--- src/rtl/nn_pkg.sv ---
// rtl/nn_pkg.sv - FSM state type, Q-format constants and saturating add shared by nn_layer_seq
package nn_pkg;

    typedef enum logic [1:0] {
        ST_IDLE = 2'd0,
        ST_LOAD = 2'd1,
        ST_MAC  = 2'd2,
        ST_EMIT = 2'd3
    } nn_state_e;

    localparam int NN_WIDTH = 16;
    localparam int NN_HALF  = NN_WIDTH / 2;
    localparam logic [NN_WIDTH-1:0] NN_ONE = NN_WIDTH'(1) << NN_HALF;

    function automatic int q_half(input int w);
        return w / 2;
    endfunction

    // Operands arrive sign-extended from w bits, so the 32-bit sum cannot itself overflow.
    function automatic logic signed [31:0] sat_add(input logic signed [31:0] a,
                                                   input logic signed [31:0] b,
                                                   input int w);
        logic signed [31:0] s;
        logic signed [31:0] hi;
        logic signed [31:0] lo;
        s  = a + b;
        hi = (32'sd1 <<< (w - 1)) - 32'sd1;
        lo = -(32'sd1 <<< (w - 1));
        if (s > hi) begin
            return hi;
        end
        if (s < lo) begin
            return lo;
        end
        return s;
    endfunction

endpackage

--- src/rtl/nn_mul_q.sv ---
// rtl/nn_mul_q.sv - signed fixed-point multiply, full product truncated back to the input Q-format
module nn_mul_q
    import nn_pkg::*;
#(
    parameter int WIDTH = 16
)
(
    input  logic signed [WIDTH-1:0] a,
    input  logic signed [WIDTH-1:0] b,
    output logic signed [WIDTH-1:0] p
);

    localparam int HALF = q_half(WIDTH);

    logic signed [2*WIDTH-1:0] full;

    assign full = a * b;
    assign p    = WIDTH'(full >>> HALF);

endmodule

--- src/rtl/nn_layer_seq.sv ---
// rtl/nn_layer_seq.sv - sequential fully-connected layer with step activation; NN_LAYER_SEQ_SAT_EN enables saturating accumulate
module nn_layer_seq
    import nn_pkg::*;
#(
    parameter int WIDTH = 16,
    parameter int N_IN  = 2,
    parameter int N_OUT = 2
)
(
    input  logic                                     clk,
    input  logic                                     rst_n,
    input  logic                                     in_valid,
    output logic                                     in_ready,
    input  logic [WIDTH-1:0]                         in_data,
    output logic [$clog2(N_IN*N_OUT+N_OUT)-1:0]      coeff_addr,
    input  logic [WIDTH-1:0]                         coeff_data,
    output logic                                     out_valid,
    input  logic                                     out_ready,
    output logic [WIDTH-1:0]                         out_data,
    output logic [((N_OUT > 1) ? $clog2(N_OUT) : 1)-1:0] out_idx,
    output logic                                     busy
);

    localparam int HALF = q_half(WIDTH);
    localparam logic [WIDTH-1:0] ONE = WIDTH'(1) << HALF;
    localparam int AW   = $clog2(N_IN*N_OUT+N_OUT);
    localparam int JW   = (N_OUT > 1) ? $clog2(N_OUT) : 1;
    localparam int KW   = (N_IN > 1) ? $clog2(N_IN) : 1;
    localparam int CW   = $clog2(N_IN + 2);

    nn_state_e               state_q, state_d;
    logic [WIDTH-1:0]        x_q [N_IN];
    logic [WIDTH-1:0]        x_d [N_IN];
    logic [KW-1:0]           k_q, k_d;
    logic [JW-1:0]           j_q, j_d;
    logic [CW-1:0]           cnt_q, cnt_d;
    logic signed [WIDTH-1:0] acc_q, acc_d;
    logic                    rdy_q, rdy_d;

    logic [KW-1:0]           x_idx;
    logic signed [WIDTH-1:0] mul_a;
    logic signed [WIDTH-1:0] mul_p;
    logic signed [WIDTH-1:0] term;
    logic signed [WIDTH-1:0] acc_sum;
    logic                    is_bias;

    // MAC cycle cnt consumes the word addressed in cycle cnt-1.
    assign x_idx   = KW'(cnt_q - CW'(1));
    assign mul_a   = x_q[x_idx];
    assign is_bias = (cnt_q == CW'(N_IN + 1));

    nn_mul_q #(.WIDTH(WIDTH)) u_mul (
        .a (mul_a),
        .b (coeff_data),
        .p (mul_p)
    );

    assign term = is_bias ? coeff_data : mul_p;

`ifdef NN_LAYER_SEQ_SAT_EN
    assign acc_sum = WIDTH'(sat_add(32'(acc_q), 32'(term), WIDTH));
`else
    assign acc_sum = acc_q + term;
`endif

    always_comb begin
        coeff_addr = '0;
        if (state_q == ST_MAC) begin
            if (cnt_q < CW'(N_IN)) begin
                coeff_addr = AW'(32'(j_q) * 32'(N_IN) + 32'(cnt_q));
            end else if (cnt_q == CW'(N_IN)) begin
                coeff_addr = AW'(32'(N_IN * N_OUT) + 32'(j_q));
            end
        end
    end

    assign in_ready  = rdy_q && ((state_q == ST_IDLE) || (state_q == ST_LOAD));
    assign busy      = (state_q != ST_IDLE);
    assign out_valid = (state_q == ST_EMIT);
    assign out_idx   = out_valid ? j_q : '0;
    assign out_data  = (out_valid && (acc_q != '0) && !acc_q[WIDTH-1]) ? ONE : '0;

    always_comb begin
        state_d = state_q;
        x_d     = x_q;
        k_d     = k_q;
        j_d     = j_q;
        cnt_d   = cnt_q;
        acc_d   = acc_q;
        rdy_d   = 1'b1;
        case (state_q)
            ST_IDLE, ST_LOAD: begin
                if (in_valid && in_ready) begin
                    x_d[k_q] = in_data;
                    if (k_q == KW'(N_IN - 1)) begin
                        k_d     = '0;
                        j_d     = '0;
                        cnt_d   = '0;
                        acc_d   = '0;
                        state_d = ST_MAC;
                    end else begin
                        k_d     = k_q + 1'b1;
                        state_d = ST_LOAD;
                    end
                end
            end
            ST_MAC: begin
                if (cnt_q != '0) begin
                    acc_d = acc_sum;
                end
                if (is_bias) begin
                    state_d = ST_EMIT;
                end else begin
                    cnt_d = cnt_q + 1'b1;
                end
            end
            ST_EMIT: begin
                if (out_ready) begin
                    cnt_d = '0;
                    acc_d = '0;
                    if (j_q == JW'(N_OUT - 1)) begin
                        j_d     = '0;
                        state_d = ST_IDLE;
                    end else begin
                        j_d     = j_q + 1'b1;
                        state_d = ST_MAC;
                    end
                end
            end
            default: state_d = ST_IDLE;
        endcase
    end

    always_ff @(posedge clk or negedge rst_n) begin
        if (!rst_n) begin
            state_q <= ST_IDLE;
            for (int i = 0; i < N_IN; i++) begin
                x_q[i] <= '0;
            end
            k_q     <= '0;
            j_q     <= '0;
            cnt_q   <= '0;
            acc_q   <= '0;
            rdy_q   <= 1'b0;
        end else begin
            state_q <= state_d;
            x_q     <= x_d;
            k_q     <= k_d;
            j_q     <= j_d;
            cnt_q   <= cnt_d;
            acc_q   <= acc_d;
            rdy_q   <= rdy_d;
        end
    end

endmodule
--- config.mk ---
export PLATFORM = asap7
export DESIGN_NAME = nn_layer_seq
export DESIGN_NICKNAME = d
export VERILOG_FILES = /design/src/rtl/nn_pkg.sv /design/src/rtl/nn_mul_q.sv /design/src/rtl/nn_layer_seq.sv
export SDC_FILE = /design/constraint.sdc
export NUM_CORES = 1
export LEC_CHECK = 0
export BUFFER_PORTS_ARGS = -buffer_cell BUFx2_ASAP7_75t_R
export CORE_MARGIN = 2.5
export CORE_UTILIZATION = 55
export CORNER = TC
export DETAILED_ROUTE_END_ITERATION = 10
export PLACE_DENSITY = 0.79
export REMOVE_ABC_BUFFERS = 1
export SYNTH_ARGS = -nofsm -noshare
export SYNTH_HDL_FRONTEND = slang
export SYNTH_SLANG_ARGS = --single-unit
--- constraint.sdc ---
# times in ps, capacitances in fF
create_clock -name clk -period 2590 [get_ports clk]
set_clock_uncertainty 20 [all_clocks]
set_input_delay 0 -clock clk [delete_from_list [all_inputs] [get_ports clk]]
set_output_delay 0 -clock clk [all_outputs]
set_load 0.5 [all_outputs]
; ---- After elaboration in Yosys (flattened, before gate mapping)
; Index checks and enable logic that the tools add are counted.
[op_classes]
n_bitwise = 2
reduce_logical = 18
add_sub_neg = 7
n_lt_le_gt_ge = 4
n_div = 0
mux = 34
n_eq_ne = 11
n_mul = 1
shift = 0
[op_table]
columns = cell, n
row1 = two-way mux 16 bit, 9
row2 = case mux 16 bit (3 select lines), 1
row3 = bitwise mux 32 bit, 1
row4 = multiplier 16 x 16 -> 24 bit, 1
row5 = two-way mux 2 bit, 9
row6 = adder 16 bit, 1
row7 = demux 16 bit (select 1 bit), 1
row8 = nonzero test 16 bit, 1
row9 = case mux 2 bit (3 select lines), 2
row10 = AND reduction 4 bit, 3
row11 = two-way mux 3 bit, 3
row12 = two-way mux 9 bit, 1
row13 = equality test 2 bit (second input constant), 4
row14 = != test 2 bit (second input constant), 4
row15 = two-way mux 1 bit, 6
row16 = nonzero test 2 bit, 3
row17 = logical AND 1 bit, 5
row18 = >= comparator 2 bit (second input constant), 2
row19 = != test 2 x 1 -> 1 bit (second input constant), 2
row20 = NOT 1 -> 2 bit, 2
row21 = adder 2 x 2 -> 3 bit, 1
row22 = adder 3 x 1 -> 3 bit (first input constant), 1
row23 = AND reduction 3 bit, 1
row24 = adder 1 bit (second input constant), 2
row25 = 11 further kinds, 11
[word_totals]
reg_bits = 55
rom_bits = 0
elab_cells = 85
latchBits = 0
mem_bits_rw = 0
mem_count = 0

; ---- Depth between registers and ports, before layout
; Gate-level depths: netlist of run 1.
[logic_depth]
depth_word = 10
depth_mapped = 39
depth_no_buf = 35

; ---- Cells and area by module
; A second synthesis of run 1 with hierarchy kept.
[hier_totals]
hier_cells = 1410
area_unflattened_um2 = 163.544
[by_module_without_submodules]
columns = mod, n_inst, cells_per_inst, area_each_um2
row1 = nn_mul_q, 1, 989, 105.997
row2 = nn_layer_seq, 1, 421, 57.547

; ---- Worst setup path before layout of run 1
; Ideal clock, no wire load.
[synth_path]
kind = reg-to-reg
startpoint = register cnt_q[0]
endpoint = register acc_q[15]
n_path_buf = 5
required_time_ps = 2542.6
setup_slack_ps = 1301.1
setup_ps = 27.4
stages_incl_launch_ff = 37
period_less_slack_ps = 1288.9
arrival_time_ps = 1241.5
path_cell_list = DFFASRHQNx1 > BUFx6f > BUFx12f > BUFx2 > BUFx2 > AND2x2 > AOI21x1 > BUFx2 > NAND2x1 > FAx1 > FAx1 > OR3x1 > INVx1 > FAx1 > XOR2x2 > FAx1 > OAI22x1 > AO211x2 > AND2x2 > XNOR2x2 > AO21x1 > OR2x2 > FAx1 > INVx1 > FAx1 > NOR2x1 > AO31x2 > AO22x1 > AO221x1 > AND5x1 > OR5x1 > AO32x1 > AO21x1 > AO221x1 > OA211x2 > XNOR2x1 > OAI22x1
[synth_via]
elab_chain_len = 10
[synth_rtl]
columns = item, line_no
row1 = "start, declared", nn_layer_seq.sv:36  ; logic [CW-1:0] cnt_q, cnt_d;
row2 = "start signal, assigned", nn_layer_seq.sv:150  ; cnt_q <= cnt_d;
row3 = subtractor 1 bit, nn_layer_seq.sv:48  ; assign x_idx = KW'(cnt_q - CW'(1));
row4 = NOT 1 -> 2 bit (implied by the code), nn_layer_seq.sv:49  ; assign mul_a = x_q[x_idx];
row5 = two-way mux 16 bit (implied by the code) (3 in a row), nn_layer_seq.sv:49
row6 = multiplier 16 x 16 -> 24 bit, nn_mul_q.sv:17  ; assign full = a * b;
row7 = two-way mux 16 bit, nn_layer_seq.sv:58  ; assign term = is_bias ? coeff_data : mul_p;
row8 = adder 16 bit, nn_layer_seq.sv:63  ; assign acc_sum = acc_q + term;
row9 = two-way mux 16 bit, nn_layer_seq.sv:108  ; if (cnt_q != '0) begin
row10 = case mux 16 bit (3 select lines), nn_layer_seq.sv:91  ; case (state_q)
row11 = "end signal, assigned", nn_layer_seq.sv:143  ; acc_q <= '0;
row12 = "end signal, assigned", nn_layer_seq.sv:151  ; acc_q <= acc_d;
row13 = "end, declared", nn_layer_seq.sv:37  ; logic signed [WIDTH-1:0] acc_q, acc_d;
; Several ways; a longest one is shown, not always the timed one. The select of a mux whose other input is x is not followed.
; A chain may end at the register's enable or synchronous reset.

; ---- Worst setup path after layout of run 1
; Same ends and word-level chain as after synthesis.

==> qor.csv, run 1 <==
stage,metric,value,unit
logic_synthesis,Post-Synthesis Cell Area,162,sq um
logic_synthesis,largest family of logic cells by synthesized area,simple AND/OR/NAND/NOR gates,
sta,Final setup violation count,0,
die,row count,62,
layout,layout overhead on the synthesized area,7.39,%
job,max_cap viols,0,
logic_synthesis,"flops & latches, synth",55,
logic_synthesis,YS warnings,1,
routing,routed vias,11400,
setup_path,kind of critical path,register to register,
global_route,global-route wire length before repair,5.34,mm
logic_synthesis,commonest register cell after synthesis,DFFASRHQNx1,
logic_synthesis,post-synthesis sequential area ratio,12.9,%
layout,# diodes,0,
cts,H-tree levels,2,
layout,layout cell share with drive strength beyond 1,37.3,%
sta,Final Cycle Share,55.1,%
die,Die W,22.2,um
setup_path,CP arrival,1449,ps
die,Top Ports,59,
logic_synthesis,Yosys top cell area share,21.4,%
sta,Slew headroom,37.7,%
setup_path,reg2reg start,cnt_q[0],
routing,ANT nets after route,0,
sta,final slew viol count,0,
layout,fillers,1533,
cts,worst skew pair latency,63,ps
logic_synthesis,Compound-Gate Fraction of Synth Area,12.8,%
die,Initial Utilization,56.6,%
setup_path,crit path capture type,register,
setup_path,max incr delay on CP,90,ps
cts,CTS tree,built,
min_path,Worst Hold Class,input port to register,
setup_path,Startpoint Class,register,
global_route,largest net degree at the start of global routing,43,
place,final HPWL from detailed placement,2.55,mm
setup_path,crit-path max FO,35,
setup_path,critical path data required time,2613,ps
layout,"most common cell after layout, fill and taps aside",INVx1,
setup_path,"Buf+Inv Stages, Crit Path",3,
sta,Slew @ Worst Pin,200,ps
logic_synthesis,Synth area leader,FAx1,
routing,drt via density,6.82,
setup_path,Critical-path top delay cell,FAx1,
sta,FMAX,701,MHz
routing,final wirelength,3.26,mm
layout,Final #Nets,1751,
global_route,Overflow after GRT,0,
die,full die area,491,sq um
logic_synthesis,ranking of synthesized cells by area,"FAx1, DFFASRHQNx1, AND2x2, XNOR2x2, INVx1",
sta,RSZ-0062 raised after global routing,false,
logic_synthesis,XOR/XNOR share of the synthesized area,13.3,%
cts,post-CTS sizing,0,
layout,most frequent cells in the layout,"INVx1, AND2x2, FAx1",
cts,Clock Path Buffers,2,
cts,postcts setup bufs,0,
routing,DRC,0,
sta,post-layout min period,1427,ps
cts,clk slew on worst S/H paths,34,ps
logic_synthesis,Synth async-reset ratio,100,%
logic_synthesis,simple-gate share of the synthesized area,25.4,%
min_path,Worst Hold Launch,in_data[13],
logic_synthesis,Yosys cell types,43,
place,placer congestion estimate,0.573,
routing,Initial DRT Pass Iterations,4,
die,Core Area,287,sq um
cts,clock sink count,55,
run_status,status,finished clean,
routing,wire per inst,1.95,um
cts,# hold bufs at CTS,103,
cts,clock root buffer,BUFx4,
global_route,vias in the first global route,11000,
setup_path,crit path from,cnt_q[0],
cts,TritonCTS Buffers,5,
sta,final hold viol count,0,
setup_path,cell mode on critical path,FAx1,
setup_path,Top Family by Delay on Critical Path,compound AO/OA/AOI/OAI gates,
die,die span in y,22.2,um
logic_synthesis,Adder-Cell Fraction of Synth Area,24.0,%
sta,TNS Setup,0,ps
logic_synthesis,Syn Inst Count,1405,
place,Port Buffers,43,
logic_synthesis,"Avg Cell Area, Syn",0.115,sq um
global_route,Total GRT Usage,8.21,%
routing,Starting DRT DRC Count,264,
[per-layer routing]
| layer | routed length, um | track usage, % | vias up |
|---|---|---|---|
| M7 | 0 | 0 | - |
| M6 | 0 | 0 | 0 |
| M2 | 1110 | 19.1 | 6577 |
| M3 | 1680 | 17.5 | 682 |
| M4 | 411 | 2.03 | 45 |
| M1 | - | - | 4092 |
| M5 | 52 | 0.870 | 0 |
[cell usage after synthesis, drive strengths merged (32+ instances only)]
library cell and number:
INV 275, AND2 194, FA 170, XNOR2 91, NAND2 89, BUF 87, NOR2 83, AO21 76
DFFASRHQN 55, XOR2 43, AND3 39, MAJ 32
[registers in the layout, summed over array words and instances (netlist names)]
| signal | flops |
|---|---|
| x_q | 32 |
| k_q | 1 |
| j_q | 1 |
| acc_q | 16 |
| state_q | 2 |
| rdy_q | 1 |
| cnt_q | 2 |
[path summary, 6_finish.rpt]
| check | end | slack (ps) | depth (start not counted) |
|---|---|---|---|
| hold / removal | x_q[29] | 2 | 6 |
| max in group asynchronous | cnt_q[0] | 2417 | 8 |
| hold reg to reg | acc_q[3] | 45 | 1 |
| min in group asynchronous | x_q[14] | 8 | 7 |
| setup / recovery | acc_q[15] | 1163 | 34 |
| setup reg to reg | acc_q[15] | 1163 | 34 |
[cells by family (layout without fill, tap and decap cells)]
group,count (synthesis),count (layout)
buffers and inverters,362,434
other,2,71
AOI/OAI and AO/OA,188,188
xor gates and xnor gates,134,134
DFF,55,55
and+or+nand+nor,462,462
adders and majority gates,202,202
[area by class of cell]
cell class | instances | area [sq um] | share of cell area [%]
Clock buffer | 5 | 0.510 | 0.293
Sequential cell | 55 | 20.8 | 12.0
Tap cell | 124 | 3.62 | 2.08
Clock inverter | 3 | 0.481 | 0.276
Timing Repair Buffer | 151 | 11.1 | 6.36
Multi-Input combinational cell | 986 | 122 | 70.3
Tie cell | 71 | 3.11 | 1.78
Inverter | 275 | 12.0 | 6.91
[per-stage QoR]
step	cell area [sq um]	cells	util, %	hold slack, ps	worst slack [ps]
2_1_floorplan	158	1387	-	-41.2	1176
3_3_place_gp	165	1558	57.8	3.68	1200
3_5_place_dp	165	1558	57.8	4.34	1177
4_1_cts	174	1669	60.7	0.193	1170
5_1_grt	174	1670	60.7	1.55	1113
6_report	174	1670	60.7	1.61	1163
[worst register-to-register path: cells and delay by family, from the launching register on]
family                     cells  stage delay (ps)
DFF                            1               61
and+or+nand+nor                9              275
xor gates and xnor gates       5              195
buffers and inverters          3              162
adders and majority gates      5              299
AOI/OAI and AO/OA             12              397
Power of run 1 is left out: the tool's default activity adds up to more than one toggle a clock period on the data nets, which glitch-free logic cannot reach.
==> inputs of run 2 (changes only) <==
==> constraint.sdc (replaced) <==
# times in ps, capacitances in fF
create_clock -name clk -period 1420 [get_ports clk]
set_clock_uncertainty 20 [all_clocks]
set_input_delay 0 -clock clk [delete_from_list [all_inputs] [get_ports clk]]
set_output_delay 0 -clock clk [all_outputs]
set_load 0.5 [all_outputs]
==> run 2 against run 1 <==
Sequential cell count is the same. Final area rose by 0.65%. Count of clock-buffer cells in the layout up 2. Global-route usage rose by 0.14 points. Sequential share of layout area down 0.078 points. Cell count grew 0.78%.
==> qor.csv, run 2 (synthesis gave the netlist of run 1 again) <==
stage,metric,value,unit,change
run_status,status,finished clean,,
cts,clock root buffer,BUFx4,,
cts,clk slew on worst S/H paths,34,ps,about the same
global_route,Overflow after GRT,0,,unchanged
setup_path,Startpoint Class,register,,
routing,Initial DRT Pass Iterations,4,,unchanged
setup_path,crit path capture type,register,,
routing,drt via density,6.75,,-1.1%
sta,RSZ-0062 raised after global routing,false,,
min_path,Hold Path Stages,6,,unchanged
global_route,largest net degree at the start of global routing,45,,+4.7%
setup_path,max incr delay on CP,91,ps,about the same
layout,Final #Nets,1764,,+0.74%
die,Initial Utilization,56.6,%,unchanged
place,Setup WS pre-CTS,81.0,ps,-1096 ps
job,max_cap viols,0,,unchanged
routing,Starting DRT DRC Count,305,,+16%
die,Die W,22.2,um,unchanged
cts,clock sink count,55,,unchanged
die,die span in y,22.2,um,unchanged
die,Top Ports,59,,unchanged
place,Port Buffers,43,,unchanged
routing,M3 wirelength from detailed routing,1.70,mm,+0.89%
sta,Final Cycle Share,95.1,%,+40 points
place,placer congestion estimate,0.589,,+2.8%
die,full die area,491,sq um,unchanged
routing,final wirelength,3.29,mm,+0.95%
setup_path,kind of critical path,register to register,,
cts,worst skew pair latency,64,ps,about the same
routing,M4 wire len,475,um,+16%
layout,most frequent cells in the layout,"INVx1, AND2x2, FAx1",,
place,placed cell area,166,sq um,+0.53%
sta,Slew headroom,33.1,%,-4.5 points
cts,H-tree levels,2,,unchanged
sta,worst hold slack,1.17,ps,-0.437 ps
global_route,vias in the first global route,11000,,+0.75%
global_route,Total GRT Usage,8.34,%,+0.14 points
routing,M2 Wirelength,1.06,mm,-4.0%
setup_path,crit-path max FO,26,,-26%
layout,layout overhead on the synthesized area,8.10,%,
layout,Top reg by flops,x_q,,
cts,TritonCTS Buffers,5,,unchanged
setup_path,critical path data required time,1444,ps,-1169 ps
sta,FMAX,741,MHz,+5.7%
sta,post-layout min period,1350,ps,-76.4 ps
layout,fin area,175,sq um,+0.65%
layout,max FFs per register,32,,unchanged
sta,final setup margin,69.8,ps,-1094 ps
setup_path,CP arrival,1374,ps,-76 ps
die,row count,62,,unchanged
layout,layout cell share with drive strength beyond 1,37.8,%,+0.52 points
die,Core Area,287,sq um,unchanged
setup_path,reg2reg start,cnt_q[0],,
sta,final slew viol count,0,,unchanged
min_path,Worst Hold Launch,in_data[15],,
sta,Slew @ Worst Pin,214,ps,+14.4 ps
sta,TNS Setup,0,ps,unchanged
routing,ANT nets after route,0,,unchanged
setup_path,Critical-path top delay cell,FAx1,,
sta,final hold viol count,0,,unchanged
global_route,global-route wire length before repair,5.40,mm,+1.2%
cts,Clock Path Buffers,2,,unchanged
layout,"most common cell after layout, fill and taps aside",INVx1,,
min_path,WHS Endpoint,x_q[31],,
setup_path,cell mode on critical path,FAx1,,
sta,Final setup violation count,0,,unchanged
setup_path,FF-to-FF path depth,35,,+2.9%
layout,Regs by FF count,"x_q: 32 flops, acc_q: 16 flops",,
routing,wire per inst,1.95,um,+0.17%
cts,CTS tree,built,,
routing,routed vias,11400,,-0.31%
min_path,Worst Hold Class,input port to register,,
setup_path,R2R Setup Slk,70,ps,-1094 ps
setup_path,worst flop-to-flop path endpoint,acc_q[15],,
place,final HPWL from detailed placement,2.61,mm,+2.4%
layout,# diodes,0,,unchanged
routing,DRC,0,,unchanged
## run 2: layer usage
layer	up-vias	GRT usage [%]	share of wire (%)
M5	0	0.878	1.5
M3	723	18.0	52
M6	0	0	0
M4	40	2.41	14
M7	-	0	0
M1	4119	-	-
M2	6479	18.9	32
## run 2: worst max path at each step
stage / start / to / slack (ps) / depth (start not counted)
after floorplan: cnt_q[0] / acc_q[15] / 6 / 32
after global placement: cnt_q[0] / acc_q[15] / 105 / 35
after detailed placement: cnt_q[0] / acc_q[15] / 81 / 35
after CTS: cnt_q[0] / acc_q[15] / 74 / 35
after global routing: cnt_q[0] / acc_q[15] / 16 / 36
final: cnt_q[0] / acc_q[15] / 70 / 35
## run 2: repair_timing
item | in CTS | in global routing
resized for setup | 0 | 0
hold endpoints to repair | 95 | 3
setup buffers | 0 | 0
hold buffers | 104 | 3
## run 2: final cells by class
class	instances	area, sq um
inverter	275	12.0
tap	124	3.62
fill	1547	111
sequential	55	20.8
clock buffer	7	0.919
timing repair buffer	164	12.2
multi-input combinational	986	122
clock inverter	1	0.117
tie	71	3.11
## run 2: through the flow
| stage | util (%) | cells |
|---|---|---|
| 2_1_floorplan | - | 1387 |
| 3_3_place_gp | 58.1 | 1568 |
| 3_5_place_dp | 58.1 | 1568 |
| 4_1_cts | 61.1 | 1680 |
| 5_1_grt | 61.1 | 1683 |
| 6_report | 61.1 | 1683 |
## run 2: worst max-delay path, delay by kind of cell (launching register included)
family	cells	cell delay, ps
AO/OA/AOI/OAI	12	321
XOR/XNOR	6	253
adder cells (fa/ha/maj)	5	304
buffers and inverters	5	153
flip-flops	1	70
AND/OR/NAND/NOR	7	202
Power of run 2 is left out for the same reason.
